## src/rtl/seg7_capture.sv

```systemverilog
// -----------------------------------------------------------------------------
// seg7_capture
//   Reads back a scanned, active-low 7-segment display bus. Both the shared
//   segment lines and the per-digit anode lines are synchronized into the clk
//   domain. A digit pattern is committed only after it has been seen unchanged
//   for STABLE_CYCLES consecutive synchronized samples. A committed pattern is
//   decoded back to a hex nibble and stored per digit position.
//
// Ports
//   clk      in   1          rising-edge clock
//   rst_n    in   1          asynchronous active-low reset
//   seg_n    in   7          segment lines, active-low, bit0=a .. bit6=g
//   an_n     in   NDIGITS    digit enables, active-low, bit i = digit i
//   clr      in   1          synchronous clear of captured state (top priority)
//   digits   out  4*NDIGITS  captured values, digit i at [4i+3:4i]
//   valid    out  NDIGITS    digit i holds a correctly decoded value
//   err      out  NDIGITS    last committed pattern on digit i was not a hex glyph
//   upd      out  1          one-cycle pulse per commit
//   upd_idx  out  IW         digit index of the current/last commit
// -----------------------------------------------------------------------------
module seg7_capture #(
    parameter  int NDIGITS       = 8,
    parameter  int STABLE_CYCLES = 4,
    localparam int IW            = (NDIGITS > 1) ? $clog2(NDIGITS) : 1
) (
    input  logic                   clk,
    input  logic                   rst_n,
    input  logic [6:0]             seg_n,
    input  logic [NDIGITS-1:0]     an_n,
    input  logic                   clr,
    output logic [4*NDIGITS-1:0]   digits,
    output logic [NDIGITS-1:0]     valid,
    output logic [NDIGITS-1:0]     err,
    output logic                   upd,
    output logic [IW-1:0]          upd_idx
);

    localparam int CW = $clog2(STABLE_CYCLES + 1);

    typedef enum logic [1:0] {
        ST_IDLE   = 2'd0,
        ST_TRACK  = 2'd1,
        ST_COMMIT = 2'd2,
        ST_HOLD   = 2'd3
    } state_t;

    // Returns {exactly_one_anode_low, index_of_that_anode}.
    function automatic logic [IW:0] onehot_idx(input logic [NDIGITS-1:0] an);
        int unsigned   zeros;
        logic [IW-1:0] idx;
        zeros = 32'd0;
        idx   = {IW{1'b0}};
        for (int i = 0; i < NDIGITS; i++) begin
            if (!an[i]) begin
                zeros = zeros + 32'd1;
                idx   = IW'(i);
            end
        end
        return {(zeros == 32'd1), idx};
    endfunction

    // Returns {is_hex_glyph, value}; pattern is active-high gfedcba.
    function automatic logic [4:0] glyph_decode(input logic [6:0] pat);
        logic [4:0] r;
        case (pat)
            7'h3F:   r = {1'b1, 4'h0};
            7'h06:   r = {1'b1, 4'h1};
            7'h5B:   r = {1'b1, 4'h2};
            7'h4F:   r = {1'b1, 4'h3};
            7'h66:   r = {1'b1, 4'h4};
            7'h6D:   r = {1'b1, 4'h5};
            7'h7D:   r = {1'b1, 4'h6};
            7'h07:   r = {1'b1, 4'h7};
            7'h7F:   r = {1'b1, 4'h8};
            7'h6F:   r = {1'b1, 4'h9};
            7'h77:   r = {1'b1, 4'hA};
            7'h7C:   r = {1'b1, 4'hB};
            7'h39:   r = {1'b1, 4'hC};
            7'h5E:   r = {1'b1, 4'hD};
            7'h79:   r = {1'b1, 4'hE};
            7'h71:   r = {1'b1, 4'hF};
            default: r = {1'b0, 4'h0};
        endcase
        return r;
    endfunction

    logic [6:0]           seg_m_r, s_seg_r;
    logic [NDIGITS-1:0]   an_m_r, s_an_r;
    state_t               state_r, state_nxt_s;
    logic [NDIGITS-1:0]   an_lat_r;
    logic [6:0]           seg_lat_r;
    logic [IW-1:0]        idx_r;
    logic [CW-1:0]        cnt_r;
    logic                 load_s, inc_s, commit_s, same_s, oh_s;
    logic [IW-1:0]        oh_idx_s;
    logic [4:0]           dec_s;
    logic [4*NDIGITS-1:0] digits_r;
    logic [NDIGITS-1:0]   valid_r, err_r;
    logic                 upd_r;
    logic [IW-1:0]        upd_idx_r;

    assign {oh_s, oh_idx_s} = onehot_idx(s_an_r);
    assign same_s           = (s_an_r == an_lat_r) && (s_seg_r == seg_lat_r);
    assign dec_s            = glyph_decode(~seg_lat_r);

    // Two-flop synchronizers; idle bus (all lines high) is the reset value.
    always_ff @(posedge clk or negedge rst_n) begin
        if (!rst_n) begin
            seg_m_r <= {7{1'b1}};
            s_seg_r <= {7{1'b1}};
            an_m_r  <= {NDIGITS{1'b1}};
            s_an_r  <= {NDIGITS{1'b1}};
        end else begin
            seg_m_r <= seg_n;
            s_seg_r <= seg_m_r;
            an_m_r  <= an_n;
            s_an_r  <= an_m_r;
        end
    end

    // FSM state register.
    always_ff @(posedge clk or negedge rst_n) begin
        if (!rst_n) begin
            state_r <= ST_IDLE;
        end else begin
            state_r <= state_nxt_s;
        end
    end

    // FSM next-state logic plus latch/count strobes for the tracking datapath.
    always_comb begin
        state_nxt_s = state_r;
        load_s      = 1'b0;
        inc_s       = 1'b0;
        if (clr) begin
            state_nxt_s = ST_IDLE;
        end else begin
            case (state_r)
                ST_IDLE: begin
                    if (oh_s) begin
                        load_s      = 1'b1;
                        state_nxt_s = ST_TRACK;
                    end else begin
                        state_nxt_s = ST_IDLE;
                    end
                end
                ST_TRACK: begin
                    if (same_s) begin
                        inc_s = 1'b1;
                        // cnt_r is the count before this sample is added.
                        if (cnt_r >= CW'(STABLE_CYCLES - 1)) begin
                            state_nxt_s = ST_COMMIT;
                        end else begin
                            state_nxt_s = ST_TRACK;
                        end
                    end else if (oh_s) begin
                        load_s      = 1'b1;
                        state_nxt_s = ST_TRACK;
                    end else begin
                        state_nxt_s = ST_IDLE;
                    end
                end
                ST_COMMIT: begin
                    state_nxt_s = ST_HOLD;
                end
                ST_HOLD: begin
                    if (same_s) begin
                        state_nxt_s = ST_HOLD;
                    end else if (oh_s) begin
                        load_s      = 1'b1;
                        state_nxt_s = ST_TRACK;
                    end else begin
                        state_nxt_s = ST_IDLE;
                    end
                end
                default: begin
                    state_nxt_s = ST_IDLE;
                end
            endcase
        end
    end

    // FSM output logic: a commit is suppressed when clr coincides with it.
    always_comb begin
        commit_s = 1'b0;
        if ((state_r == ST_COMMIT) && !clr) begin
            commit_s = 1'b1;
        end else begin
            commit_s = 1'b0;
        end
    end

    // Candidate latch and saturating stability counter.
    always_ff @(posedge clk or negedge rst_n) begin
        if (!rst_n) begin
            an_lat_r  <= {NDIGITS{1'b1}};
            seg_lat_r <= {7{1'b1}};
            idx_r     <= {IW{1'b0}};
            cnt_r     <= {CW{1'b0}};
        end else if (clr) begin
            cnt_r <= {CW{1'b0}};
        end else if (load_s) begin
            an_lat_r  <= s_an_r;
            seg_lat_r <= s_seg_r;
            idx_r     <= oh_idx_s;
            cnt_r     <= CW'(1);
        end else if (inc_s && (cnt_r < CW'(STABLE_CYCLES))) begin
            cnt_r <= cnt_r + CW'(1);
        end
    end

    // Captured-value registers; a commit only touches the committed digit.
    always_ff @(posedge clk or negedge rst_n) begin
        if (!rst_n) begin
            digits_r  <= {(4*NDIGITS){1'b0}};
            valid_r   <= {NDIGITS{1'b0}};
            err_r     <= {NDIGITS{1'b0}};
            upd_r     <= 1'b0;
            upd_idx_r <= {IW{1'b0}};
        end else if (clr) begin
            digits_r  <= {(4*NDIGITS){1'b0}};
            valid_r   <= {NDIGITS{1'b0}};
            err_r     <= {NDIGITS{1'b0}};
            upd_r     <= 1'b0;
            upd_idx_r <= {IW{1'b0}};
        end else begin
            upd_r <= commit_s;
            if (commit_s) begin
                upd_idx_r <= idx_r;
                if (dec_s[4]) begin
                    digits_r[{idx_r, 2'b00} +: 4] <= dec_s[3:0];
                    valid_r[idx_r]                <= 1'b1;
                    err_r[idx_r]                  <= 1'b0;
                end else begin
                    valid_r[idx_r] <= 1'b0;
                    err_r[idx_r]   <= 1'b1;
                end
            end
        end
    end

    assign digits  = digits_r;
    assign valid   = valid_r;
    assign err     = err_r;
    assign upd     = upd_r;
    assign upd_idx = upd_idx_r;

endmodule

```

## config.mk

```make
export PLATFORM = asap7
export DESIGN_NAME = seg7_capture
export DESIGN_NICKNAME = d
export VERILOG_FILES = /design/src/rtl/seg7_capture.sv
export SDC_FILE = /design/constraint.sdc
export NUM_CORES = 1
export LEC_CHECK = 0
export CAP_MARGIN = 20
export CELL_PAD_IN_SITES_DETAIL_PLACEMENT = 1
export CELL_PAD_IN_SITES_GLOBAL_PLACEMENT = 1
export CORE_UTILIZATION = 30
export CORNER = TC
export DETAILED_ROUTE_END_ITERATION = 10
export DONT_BUFFER_PORTS = 1
export GPL_ROUTABILITY_DRIVEN = 1
export PLACE_DENSITY = 0.59
export SLEW_MARGIN = 15
export SYNTH_ARGS = -nofsm -noshare
export SYNTH_HDL_FRONTEND = slang
export SYNTH_SLANG_ARGS = --single-unit
```

## constraint.sdc

```tcl
# times in ps, capacitances in fF
create_clock -name clk -period 1040 [get_ports clk]
set_input_delay 208 -clock clk [delete_from_list [all_inputs] [get_ports clk]]
set_output_delay 208 -clock clk [all_outputs]
set_load 0.5 [all_outputs]
```

# == Word-level counts from Yosys, hierarchy flattened ==
# Index checks and enable logic that the tools add are counted.
# word_totals
regBits,105
in_bits,18
output_inout_bits,52
wordCells,118
# op_classes
add_sub_neg,9
n_lt_le_gt_ge,4
n_eq_ne,22
n_shift,2
n_mux,48
bitwise,7
reduce_logical,12
# op_table
op,count
32-bit 2-to-1 mux,10
"32-bit by 1-bit adder with 32-bit output, second input constant",7
"7-bit equality test, second input constant",12
5-bit one-hot mux with 16 select lines,1
8-bit 2-to-1 mux,6
32-bit bitwise mux,1
"32-bit by 1-bit equality test with 1-bit output, second input constant",1
"4-bit by 7-bit variable shift with 32-bit output, first input constant",1
4-bit by 7-bit indexed part select with 32-bit output,1
3-bit 2-to-1 mux,10
8-bit bitwise AND,2
8-bit bitwise OR,2
"7-bit by 3-bit equality test with 1-bit output, second input constant",2
"7-bit by 6-bit equality test with 1-bit output, second input constant",2
1-bit 2-to-1 mux,12
2-bit 2-to-1 mux,5
8-bit equality test,1
8-bit inverter,1
2-bit one-hot mux with 4 select lines,1
7-bit equality test,1
5-bit negation with 7-bit output,1
7-bit inverter,1
"2-bit equality test, second input constant",2
1-bit logical AND,4
other kinds (15),17

# == Logic depth before layout (Yosys ltp) ==
# Gate-level depths: netlist (run 1).
# logic_depth
word_depth,22
depth_mapped,9
depth_no_buf,7

# == Worst setup path after synthesis (run 1) ==
# OpenSTA, ideal clock, no wires.
# synth_timing
path_kind,register -> register
start,reg seg_lat_r[6]
end,reg err_r[0] (netlist: err[0])
setup_ps,28.6
t_arrival_ps,312.7
t_required_ps,1011.4
path_slack_ps,698.7
stages_incl_launch_ff,10
path_buffers,2
synth_period_minus_slack_ps,341.3
cell_sequence,DFFASRHQNx1 BUFx3 NAND3x1 OR3x1 AO21x1 AND4x1 NAND2x1 OR3x1 BUFx3 OAI22x1
# synth_between
elab_chain_cells,6
elab_cells_between_ends,21
classes_between,eq/ne (16); mux (4); bitwise (1)
# synth_lines
item,line_no,rtl
from (decl),91,logic [6:0] seg_lat_r;
from (signal assigned),197,seg_lat_r <= {7{1'b1}};
from (signal assigned),204,seg_lat_r <= s_seg_r;
7-bit inverter (*),104,assign dec_s = glyph_decode(~seg_lat_r);
"7-bit equality test, or another cell as far along",65,case (pat)
5-bit one-hot mux with 16 select lines (*),65,
8-bit 2-to-1 mux (*),230,if (dec_s[4]) begin
8-bit 2-to-1 mux (*),228,if (commit_s) begin
8-bit 2-to-1 mux (*),220,end else if (clr) begin
to (signal assigned),217,err_r <= {NDIGITS{1'b0}};
to (signal assigned),223,err_r <= {NDIGITS{1'b0}};
to (decl),98,"logic [NDIGITS-1:0] valid_r, err_r;"
# Every way passes the cells marked *; elsewhere a longest branch is shown, timed or not. The select of a mux whose other input is x is not followed.
# A chain may end at the register's enable or synchronous reset.

# == Worst setup path in the final report (run 1) ==
# layout_timing
start,reg seg_lat_r[3]
end,reg idx_r[1]
# layout_between
elab_chain_cells,6
# layout_lines
item,line_no,rtl
7-bit equality test,103,assign same_s = (s_an_r == an_lat_r) && (s_seg_r == seg_lat_r);
1-bit logical AND,103,
1-bit 2-to-1 mux,148,if (same_s) begin
1-bit one-hot mux with 2 select lines,138,case (state_r)
1-bit 2-to-1 mux,135,if (clr) begin
2-bit AND reduction (no line),--,
to (signal assigned),198,idx_r <= {IW{1'b0}};
to (signal assigned),205,idx_r <= oh_idx_s;
to (decl),92,logic [IW-1:0] idx_r;
# No other way between the ends.

==> flow_summary.ini, run 1 <==
[synth]
yosys_most_used_dff = DFFASRHQNx1
synth_fa_ha_area_share_pct = 0.169
seq_area_frac_synth_pct = 51.3
yosysMostFrequentCell = DFFASRHQNx1
synth_area_um2 = 77.6
yosysTopAreaCell = DFFASRHQNx1
synthTopCellsByCount = DFFASRHQNx1 (105), INVx1 (93), AO21x1 (32), OA21x2 (32), OR3x1 (22)
netlist.area_leader.share_pct = 51.3
synth-xor-area-share_pct = 4.60
async_flop_share_pct = 100
syn-mean-instance-area_um2 = 0.151
post_synth_inst_count = 513
yosys_warnings = 1
synth.distinct_cells = 37
synth.area.top_cells = DFFASRHQNx1 (51%), INVx1 (5.2%), OA21x2 (4.2%)
synth_compound_area_share_pct = 19.4
synth_comb_area_leader = compound AO/OA/AOI/OAI gates
ys_seq_elements = 105
synthSimpleGateAreaFrac_pct = 15.7

[timing]
rsz0062_at_grt = false
worst_slew_pin_slew_ps = 216
period_minus_slack_ps = 422
setup_viol = 0
period_share_pct = 40.6
slew_violations = 0
hold_viol = 0
maxSlewHeadroom_pct = 32.4
timing.setup.tns_ps = 0
fin_skew_ps = 5.23
setup_slack_ps = 618
fmax_ghz = 2.37

[floorplan]
fp.dieW_um = 18.1
initial_core_util_pct = 30.4
die_h_um = 18.1
die_area_um2 = 327
core-area_um2 = 255
row_count = 59
pin_count = 70

[status]
status = completed

[job]
drv_cap = 0

[finish]
diodes = 0
fillers = 1392
synthToLayoutAreaGrowth_pct = 9.43
final_nets = 614
drive_above_1_share_pct = 18.5

[grt]
grt_overflow = 0
grt_max_degree = 106
grt_pass1_vias = 4662
grtUsageTotal_pct = 5.84
grt_pass1_wl_mm = 2.45

[worst_setup_path]
critPathMaxFanout = 21
worstPathRequired_ps = 1105
crit_end = idx_r[1]$_DFFE_PN0P_
cp-start-kind = flop
timing.rr.start = seg_lat_r[3]$_DFFE_PN1P_
regToRegSetupSlack_ps = 618
critical_path_class = reg2reg
rr_worst_depth = 7
r2r_end = idx_r[1]$_DFFE_PN0P_
startpoint = seg_lat_r[3]$_DFFE_PN1P_
arrival_ps = 486
end_kind = flop

[clock_network]
cts_setup_buffers = 0
tritoncts = built
insertion_delay_ps = 69
cts_root_buf = BUFx4
cts.htree.levels = 3
cts.clk_slew.worst_paths_ps = 32
cts_resized = 0
cts_made_buffers = 9
numClockSinks = 105
cts.path.max_buffers = 2
hold_buffers = 0

[pwr]
swShare_pct = 37.1
p_comb_share_pct = 22.8
ir_drop_uv = 932
clock_power_share_pct = 30.0
switching_power_uw = 86.3
powerDensity_mw_per_mm2 = 2740
p_int_uw = 146
total_leakage_power_uw = 0.0532
sequentialPowerShare_pct = 47.2

[routing]
ant_nets = 0
vias_per_cell = 6.68
wl_m3_um = 769
first_iter_violations = 147
routed_wl_mm = 1.54
vias = 4802
m2_length_um = 631
drcViolationCount = 0
drt-wirelength-per-cell_um = 2.14
wl_m4_um = 107
first_pass_iters = 2

[placement]
place.gp.congestion = 0.563
port-buffer-count = 0
dpl.hpwl_mm = 1.10
dp_slack_ps = 585

[hold_path]
hp-class = reg2reg
[worst min-delay path by stage]
stage / start / endpoint / slack [ps] / cells after the start
floorplan: an_m_r[0]$_DFF_PN1_ / s_an_r[0]$_DFF_PN1_ / 47 / 1
global placement: seg_m_r[3]$_DFF_PN1_ / s_seg_r[3]$_DFF_PN1_ / 47 / 1
detailed placement: seg_m_r[3]$_DFF_PN1_ / s_seg_r[3]$_DFF_PN1_ / 48 / 1
CTS: seg_m_r[0]$_DFF_PN1_ / s_seg_r[0]$_DFF_PN1_ / 43 / 1
global route: seg_m_r[0]$_DFF_PN1_ / s_seg_r[0]$_DFF_PN1_ / 44 / 1
finish: seg_m_r[0]$_DFF_PN1_ / s_seg_r[0]$_DFF_PN1_ / 42 / 1
[logic make-up (layout without fill, tap and decap cells)]
logic type | Yosys count | after routing
adder cells (fa/ha/maj) | 1 | 1
AND/OR/NAND/NOR | 125 | 125
buffers and inverters | 125 | 109
flip-flops | 105 | 105
XOR/XNOR | 22 | 22
other | 1 | 105
AO/OA/AOI/OAI | 134 | 134
[per-layer routing]
metal	vias up	GRT usage, %	share of wire, %
M1	1757	-	-
M2	2806	13.3	41
M3	202	12.1	50
M4	37	1.84	7.0
M5	0	1.28	1.8
M6	0	0	0
M7	-	0	0
[state kept, by name, indices dropped and copies added, names as in the netlist]
signal     flops
upd            1
an_m_r         8
valid          8
cnt_r          3
seg_m_r        7
s_an_r         8
state_r        2
digits        32
idx_r          3
s_seg_r        7
an_lat_r       8
err            8
upd_idx        3
seg_lat_r      7
[cells in the final DEF, fill, tap and decap left out, types with 4 or more instances in the layout]
cell type,synthesis,layout
DFFASRHQNx1,105,105
TIEHIx1,1,105
INVx1,93,93
OA21x2,32,32
AO21x1,32,32
OR3x1,22,22
AOI21x1,21,21
NAND2x1,20,20
OA211x2,19,19
AND3x1,18,18
XNOR2x2,17,17
OAI22x1,15,15
OR4x1,10,10
NOR2x1,10,10
AND4x1,9,9
AND2x2,9,9
OR2x2,9,9
BUFx4,0,9
OAI21x1,8,8
NOR3x1,8,8
AND5x1,4,4
[power by group through the flow]
stage	registers (µW)	logic [µW]	clock network [µW]
floorplan	103	61.4	0
global placement	112	52.5	0
detailed placement	113	53.0	0
CTS	110	53.2	71.8
global route	111	56.2	75.4
finish	110	53.0	69.9
[critical path, cell delays in order, from the launching register on]
cell,delay (ps)
DFFASRHQNx1,106
XNOR2x2,42
AND4x1,30
AND4x1,38
AO31x2,26
AO211x2,58
NOR2x2,67
OA21x2,43
[per-stage QoR]
stage	utilization, %	cells	hold slack [ps]	cell area, µm²	power, µW
final	33.2	719	41.9	84.9	233
after global routing	33.2	719	44.4	84.9	243
after floorplan	-	617	46.6	82.1	164
after CTS	33.2	719	42.6	84.9	235
after detailed placement	32.4	703	47.6	82.8	166
after global placement	32.4	703	47.1	82.8	165
[layout make-up]
cell class,instances,area (µm²),area share [%]
tap,118,3.44,4.05
clock buffer,11,1.30,1.53
multi-input combinational,282,30.9,36.4
clock inverter,5,0.773,0.910
tie,105,4.59,5.41
inverter,93,4.07,4.79
sequential,105,39.8,46.9
Power figures use the tool's default switching activity.
==> inputs of run 2 (changes only) <==
--- a/config.mk
+++ b/config.mk
@@ -13,7 +13,7 @@
 export DETAILED_ROUTE_END_ITERATION = 10
 export DONT_BUFFER_PORTS = 1
 export GPL_ROUTABILITY_DRIVEN = 1
-export PLACE_DENSITY = 0.59
+export PLACE_DENSITY = 0.61
 export SLEW_MARGIN = 15
 export SYNTH_ARGS = -nofsm -noshare
 export SYNTH_HDL_FRONTEND = slang
==> constraint.sdc (replaced) <==
# times in ps, capacitances in fF
create_clock -name clk -period 381 [get_ports clk]
set_input_delay 76.2 -clock clk [delete_from_list [all_inputs] [get_ports clk]]
set_output_delay 76.2 -clock clk [all_outputs]
set_load 0.5 [all_outputs]
==> run 2 against run 1 <==
  * Clock skew is 0.59 ps lower
  * Via count is 3.8% higher
  * Clock power is 140% higher
  * Largest power group unchanged
  * First-iteration DRC count down 22%
  * Combinational power grew to 3.8 times the previous value
  * Design area rose by 4.6%
  * Core utilization is 1.5 points higher
  * Flip-flop and latch count unchanged
  * Cell count up 7.1%
  * Hold slack got worse by 25 ps
  * Sequential power grew to 2.6 times the previous value
  * Critical path type unchanged
==> flow_summary.ini, run 2 (same netlist as run 1, synthesis figures left out) <==
[worst_setup_path]
critPathTopFamily = simple AND/OR/NAND/NOR gates
critPathMaxFanout = 8
cpPeakStageDelay_ps = 85
worstPathRequired_ps = 430
cp-start-kind = flop
crit_buf_inv = 0
arrival_ps = 417
end_kind = flop
slowest_stage = DFFASRHQNx1
worstPathCellList = NAND3x1 -> OR3x1 -> AO21x1 -> AND4x1 -> NAND2x1 -> OR3x1 -> OAI22x1
critical_path_class = reg2reg
cpMostUsedCell = OR3x1

[grt]
grtUsageTotal_pct = 6.08
use_m2_pct = 13.5
grt_max_degree = 86
m3_usage_pct = 12.9
grt_overflow = 0
m4_usage_pct = 2.00
grt_pass1_vias = 4906
grt_busiest_layer = M2
grt_pass1_wl_mm = 2.53

[status]
status = completed

[clock_network]
insertion_delay_ps = 68
tritoncts = built
cts.path.max_buffers = 2
cts.clk_slew.worst_paths_ps = 31
cts_root_buf = BUFx4
cts.htree.levels = 3
cts_made_buffers = 9
numClockSinks = 105

[routing]
vias = 4983
drt-wirelength-per-cell_um = 2.08
ant_nets = 0
first_iter_violations = 114
drcViolationCount = 0
first_pass_iters = 4
routed_wl_mm = 1.61
vias_per_cell = 6.47

[pwr]
total_leakage_power_uw = 0.0577
p_total_uw = 648
swShare_pct = 37.9
ir_drop_uv = 2170
switching_power_uw = 245
clock_power_share_pct = 25.8
p_int_uw = 402
sequentialPowerShare_pct = 43.5
powerDensity_mw_per_mm2 = 7290
p_comb_share_pct = 30.7

[placement]
port-buffer-count = 0
dpl.hpwl_mm = 1.15
place.gp.congestion = 0.567

[timing]
setup_viol = 0
hold_viol = 0
fmax_ghz = 2.71
period_minus_slack_ps = 368
period_share_pct = 96.7
timing.setup.tns_ps = 0
fin_skew_ps = 4.64
maxSlewHeadroom_pct = 53.5
rsz0062_at_grt = false
slew_violations = 0
worst_slew_pin_slew_ps = 149

[hold_path]
hp-class = in2reg

[floorplan]
die_h_um = 18.1
row_count = 59
initial_core_util_pct = 30.4
fp.dieW_um = 18.1
pin_count = 70
die_area_um2 = 327
core-area_um2 = 255

[job]
drv_cap = 0

[finish]
largest_reg_flops = 32
diodes = 0
final_nets = 666
synthToLayoutAreaGrowth_pct = 14.5
mostFrequentLayoutCells = DFFASRHQNx1 (105), TIEHIx1 (105), INVx1 (93)
register_area_um2 = 39.8
multi_input_area_um2 = 30.9
drive_above_1_share_pct = 24.8
fillers = 1420
[run 2: power by group through the flow]
stage	clock [µW]	sequential (µW)	combinational, µW
3_5_place_dp	0	298	165
5_1_grt	182	284	209
2_1_floorplan	0	280	168
6_report	167	282	199
3_3_place_gp	0	297	163
4_1_cts	173	287	185
[run 2: final timing paths]
kind                            depth (start not counted)                      from               endpoint  slack (ps)
worst max-delay path                                    7  seg_lat_r[6]$_DFFE_PN1P_     err[0]$_DFFE_PN0P_          13
worst min-delay path                                    2                       clr   cnt_r[0]$_DFFE_PN0P_          17
worst max register to register                          7  seg_lat_r[6]$_DFFE_PN1P_     err[0]$_DFFE_PN0P_          13
worst min register to register                          1       an_m_r[2]$_DFF_PN1_    s_an_r[2]$_DFF_PN1_          42
max in group asynchronous                               1                     rst_n    an_m_r[3]$_DFF_PN1_         282
min in group asynchronous                               1                     rst_n  digits[1]$_DFFE_PN0P_          19
[run 2: worst register-to-register path: cells and delay by family (launching register included)]
family          cells  stage delay [ps]
simple gates        5              211
compound gates      2               53
flops               1               85
[run 2: per-stage QoR]
step	cell area, µm²	hold slack, ps	util, %	cells	setup WS [ps]
floorplan	82.1	46.6	-	617	39.7
global placement	84.1	46.7	32.9	717	10.4
detailed placement	84.1	47.5	32.9	717	3.28
CTS	87.8	0.0549	34.4	758	4.49
global route	88.8	12.5	34.8	770	3.61
finish	88.8	16.7	34.8	770	12.6
[run 2: what timing repair did]
item | CTS | global route
hold buffers | 24 | 9
endpoints found under the setup margin | 1 | 8
pin swaps | 0 | 0
setup buffers | 2 | 3
hold endpoints to repair | 100 | 9
[run 2: routing by layer]
metal / wire length [µm] / vias up / part of all wire [%]
M3: 840 / 217 / 52
M5: 24 / 0 / 1.5
M1: - / 1861 / -
M6: 0 / 0 / 0
M7: 0 / - / 0
M2: 614 / 2868 / 38
M4: 125 / 37 / 7.8
[run 2: area by class of cell]
cell class	instances	share of cell area (%)
multi-input combinational	282	34.8
clock buffer	10	1.12
clock inverter	5	0.788
tap	118	3.87
sequential	105	44.8
inverter	93	4.58
tie	105	5.17
timing repair buffer	52	4.83
==> inputs of run 3 (changes only) <==
--- a/config.mk
+++ b/config.mk
@@ -5,6 +5,7 @@
 export SDC_FILE = /design/constraint.sdc
 export NUM_CORES = 1
 export LEC_CHECK = 0
+export ABC_AREA = 1
 export CAP_MARGIN = 20
 export CELL_PAD_IN_SITES_DETAIL_PLACEMENT = 1
 export CELL_PAD_IN_SITES_GLOBAL_PLACEMENT = 1
@@ -14,6 +15,7 @@
 export DONT_BUFFER_PORTS = 1
 export GPL_ROUTABILITY_DRIVEN = 1
 export PLACE_DENSITY = 0.61
+export REMOVE_ABC_BUFFERS = 1
 export SLEW_MARGIN = 15
 export SYNTH_ARGS = -nofsm -noshare
 export SYNTH_HDL_FRONTEND = slang
==> run 3 against run 2 <==
  * Clock-buffer cell count is the same
  * First-iteration DRC count decreased by 42%
  * Maximum frequency hardly changed
  * Clock power up 9%
  * Critical path type unchanged
  * Register-to-register slack about the same
  * Hold slack lost 11 ps
  * Design area rose by 16%
  * Non-clock buffer count increased by 23
  * Sequential share of layout area fell by 6.2 points
  * Highest routed layer unchanged
  * Sequential power about the same
  * Die area grew 12%
==> flow_summary.ini, run 3 <==
[status]
status = completed

[floorplan]
pin_count = 70
fp.dieW_um = 19.2
core-area_um2 = 291
initial_core_util_pct = 30.3
die_area_um2 = 367
die_h_um = 19.2
row_count = 63

[grt]
m4_usage_pct = 1.83
grt_pass1_vias = 5301
use_m2_pct = 13.6
grt_busiest_layer = M2
m3_usage_pct = 13.0
grt_overflow = 0
grt_pass1_wl_mm = 2.84
grt_max_degree = 66
grtUsageTotal_pct = 6.09

[clock_network]
cts.path.max_buffers = 2
cts.clk_slew.worst_paths_ps = 33
numClockSinks = 105
cts.htree.levels = 3
cts_made_buffers = 9
cts_root_buf = BUFx4
insertion_delay_ps = 70
tritoncts = built

[routing]
first_iter_violations = 66
drt-wirelength-per-cell_um = 2.03
drcViolationCount = 0
first_pass_iters = 3
routed_wl_mm = 1.79
ant_nets = 0
vias_per_cell = 6.14
vias = 5429

[synth]
yosysMostFrequentCell = INVx1
netlist.area_leader.share_pct = 45.1
synthTopCellsByCount = INVx1 (120), DFFASRHQNx1 (105), OAI21x1 (62), NAND3x1 (38), NAND2x1 (35)
yosys_most_used_dff = DFFASRHQNx1
yosysTopAreaCell = DFFASRHQNx1
syn-mean-instance-area_um2 = 0.152
synth.area.top_cells = DFFASRHQNx1 (45%), OAI21x1 (8.2%), NAND3x1 (6.9%)
yosys_warnings = 1
ys_seq_elements = 105
async_flop_share_pct = 100
seq_area_frac_synth_pct = 45.1
post_synth_inst_count = 583
synth.distinct_cells = 38
synth_area_um2 = 88.3

[timing]
maxSlewHeadroom_pct = 54.2
worst_slew_pin_slew_ps = 146
timing.setup.tns_ps = 0
rsz0062_at_grt = true
slew_violations = 0
period_share_pct = 96.8
fin_skew_ps = 7.26
period_minus_slack_ps = 369
hold_viol = 0
setup_viol = 0
fmax_ghz = 2.71

[pwr]
ir_drop_uv = 2790
total_leakage_power_uw = 0.0666
powerDensity_mw_per_mm2 = 8050
p_total_uw = 830

[worst_setup_path]
arrival_ps = 417
worstPathRequired_ps = 429
critPathTopFamily = simple AND/OR/NAND/NOR gates
slowest_stage = DFFASRHQNx1
worstPathCellList = INVx2 -> AND3x1 -> AND4x1 -> NOR3x1 -> INVx2 -> NOR2x2 -> BUFx3 -> AOI21x1 -> BUFx3 -> AOI21x1 -> OAI22x1
regToRegSetupSlack_ps = 12
cp-start-kind = flop
crit_buf_inv = 4
critPathMaxFanout = 6
critical_path_class = reg2reg
end_kind = flop
cpPeakStageDelay_ps = 87

[hold_path]
hp-class = in2reg

[finish]
drive_above_1_share_pct = 23.4
mostFrequentLayoutCells = INVx1 (118), DFFASRHQNx1 (105), TIEHIx1 (105)
layout_commonest_cell = INVx1
final_nets = 771
final_core_util_pct = 35.4
largest_reg_flops = 32
fillers = 1624
final_cell_count_no_fill = 884
synthToLayoutAreaGrowth_pct = 16.6
stdcell_area_um2 = 103
diodes = 0

[placement]
dpl_cell_area_um2 = 96.5
dpl.hpwl_mm = 1.32
place.gp.congestion = 0.545
port-buffer-count = 0
placed_cells = 816

[job]
drv_cap = 0
[run 3: path summary, 6_finish.rpt]
check / from / to / cells after the start
min in group asynchronous: rst_n / digits[24]$_DFFE_PN0P_ / 1
worst min-delay path: seg_n[0] / seg_m_r[0]$_DFF_PN1_ / 1
worst max-delay path: seg_lat_r[6]$_DFFE_PN1P_ / valid[0]$_DFFE_PN0P_ / 11
worst max register to register: seg_lat_r[6]$_DFFE_PN1P_ / valid[0]$_DFFE_PN0P_ / 11
worst min register to register: seg_m_r[6]$_DFF_PN1_ / s_seg_r[6]$_DFF_PN1_ / 1
max in group asynchronous: rst_n / an_m_r[4]$_DFF_PN1_ / 1
[run 3: repair_timing]
item | 4_1_cts | 5_1_grt
endpoints found under the hold margin | 81 | 8
setup buffers | 0 | 19
hold buffers | 24 | 8
endpoints found under the setup margin | 0 | 10
[run 3: cell families (layout without fill, tap and decap cells)]
| kind of cell | count (synthesis) | in the layout | synth area share [%] |
|---|---|---|---|
| compound gates | 131 | 131 | 17.0 |
| xor+xnor | 22 | 22 | 4.08 |
| fa+ha+maj | 1 | 1 | 0.149 |
| buf+inv | 148 | 218 | 9.10 |
| flops | 105 | 105 | 45.1 |
| other cells | 1 | 105 | 0.0495 |
| simple gates | 175 | 176 | 24.5 |
[run 3: per-layer routing]
| layer | share of wire [%] | wire (µm) | vias up |
|---|---|---|---|
| M7 | 0 | 0 | - |
| M6 | 0 | 0 | 0 |
| M5 | 1.5 | 26 | 0 |
| M4 | 6.5 | 117 | 36 |
| M3 | 53 | 946 | 189 |
| M2 | 39 | 702 | 3137 |
| M1 | - | - | 2067 |
[run 3: cell type report]
type / instances / area, µm² / share of cell area, %
Clock inverter: 6 / 1.02 / 0.991
Clock buffer: 10 / 1.09 / 1.06
Tap cell: 126 / 3.67 / 3.57
Tie cell: 105 / 4.59 / 4.46
Timing Repair Buffer: 75 / 6.53 / 6.34
Inverter: 127 / 5.69 / 5.52
Multi-Input combinational cell: 330 / 40.6 / 39.4
Sequential cell: 105 / 39.8 / 38.6
[run 3: power by group]
group	switching [µW]	total (µW)	internal [µW]
Sequential	30.3	283	253
Clock	121	182	61.6
Combinational	225	364	139
[run 3: through the flow]
| stage | setup slack (ps) | hold slack [ps] |
|---|---|---|
| after floorplan | -267 | 46.6 |
| after global placement | 6.05 | 46.7 |
| after detailed placement | 3.93 | 47.1 |
| after CTS | 0.745 | 0.0254 |
| after global routing | -0.403 | 0.245 |
| final | 12.3 | 5.39 |
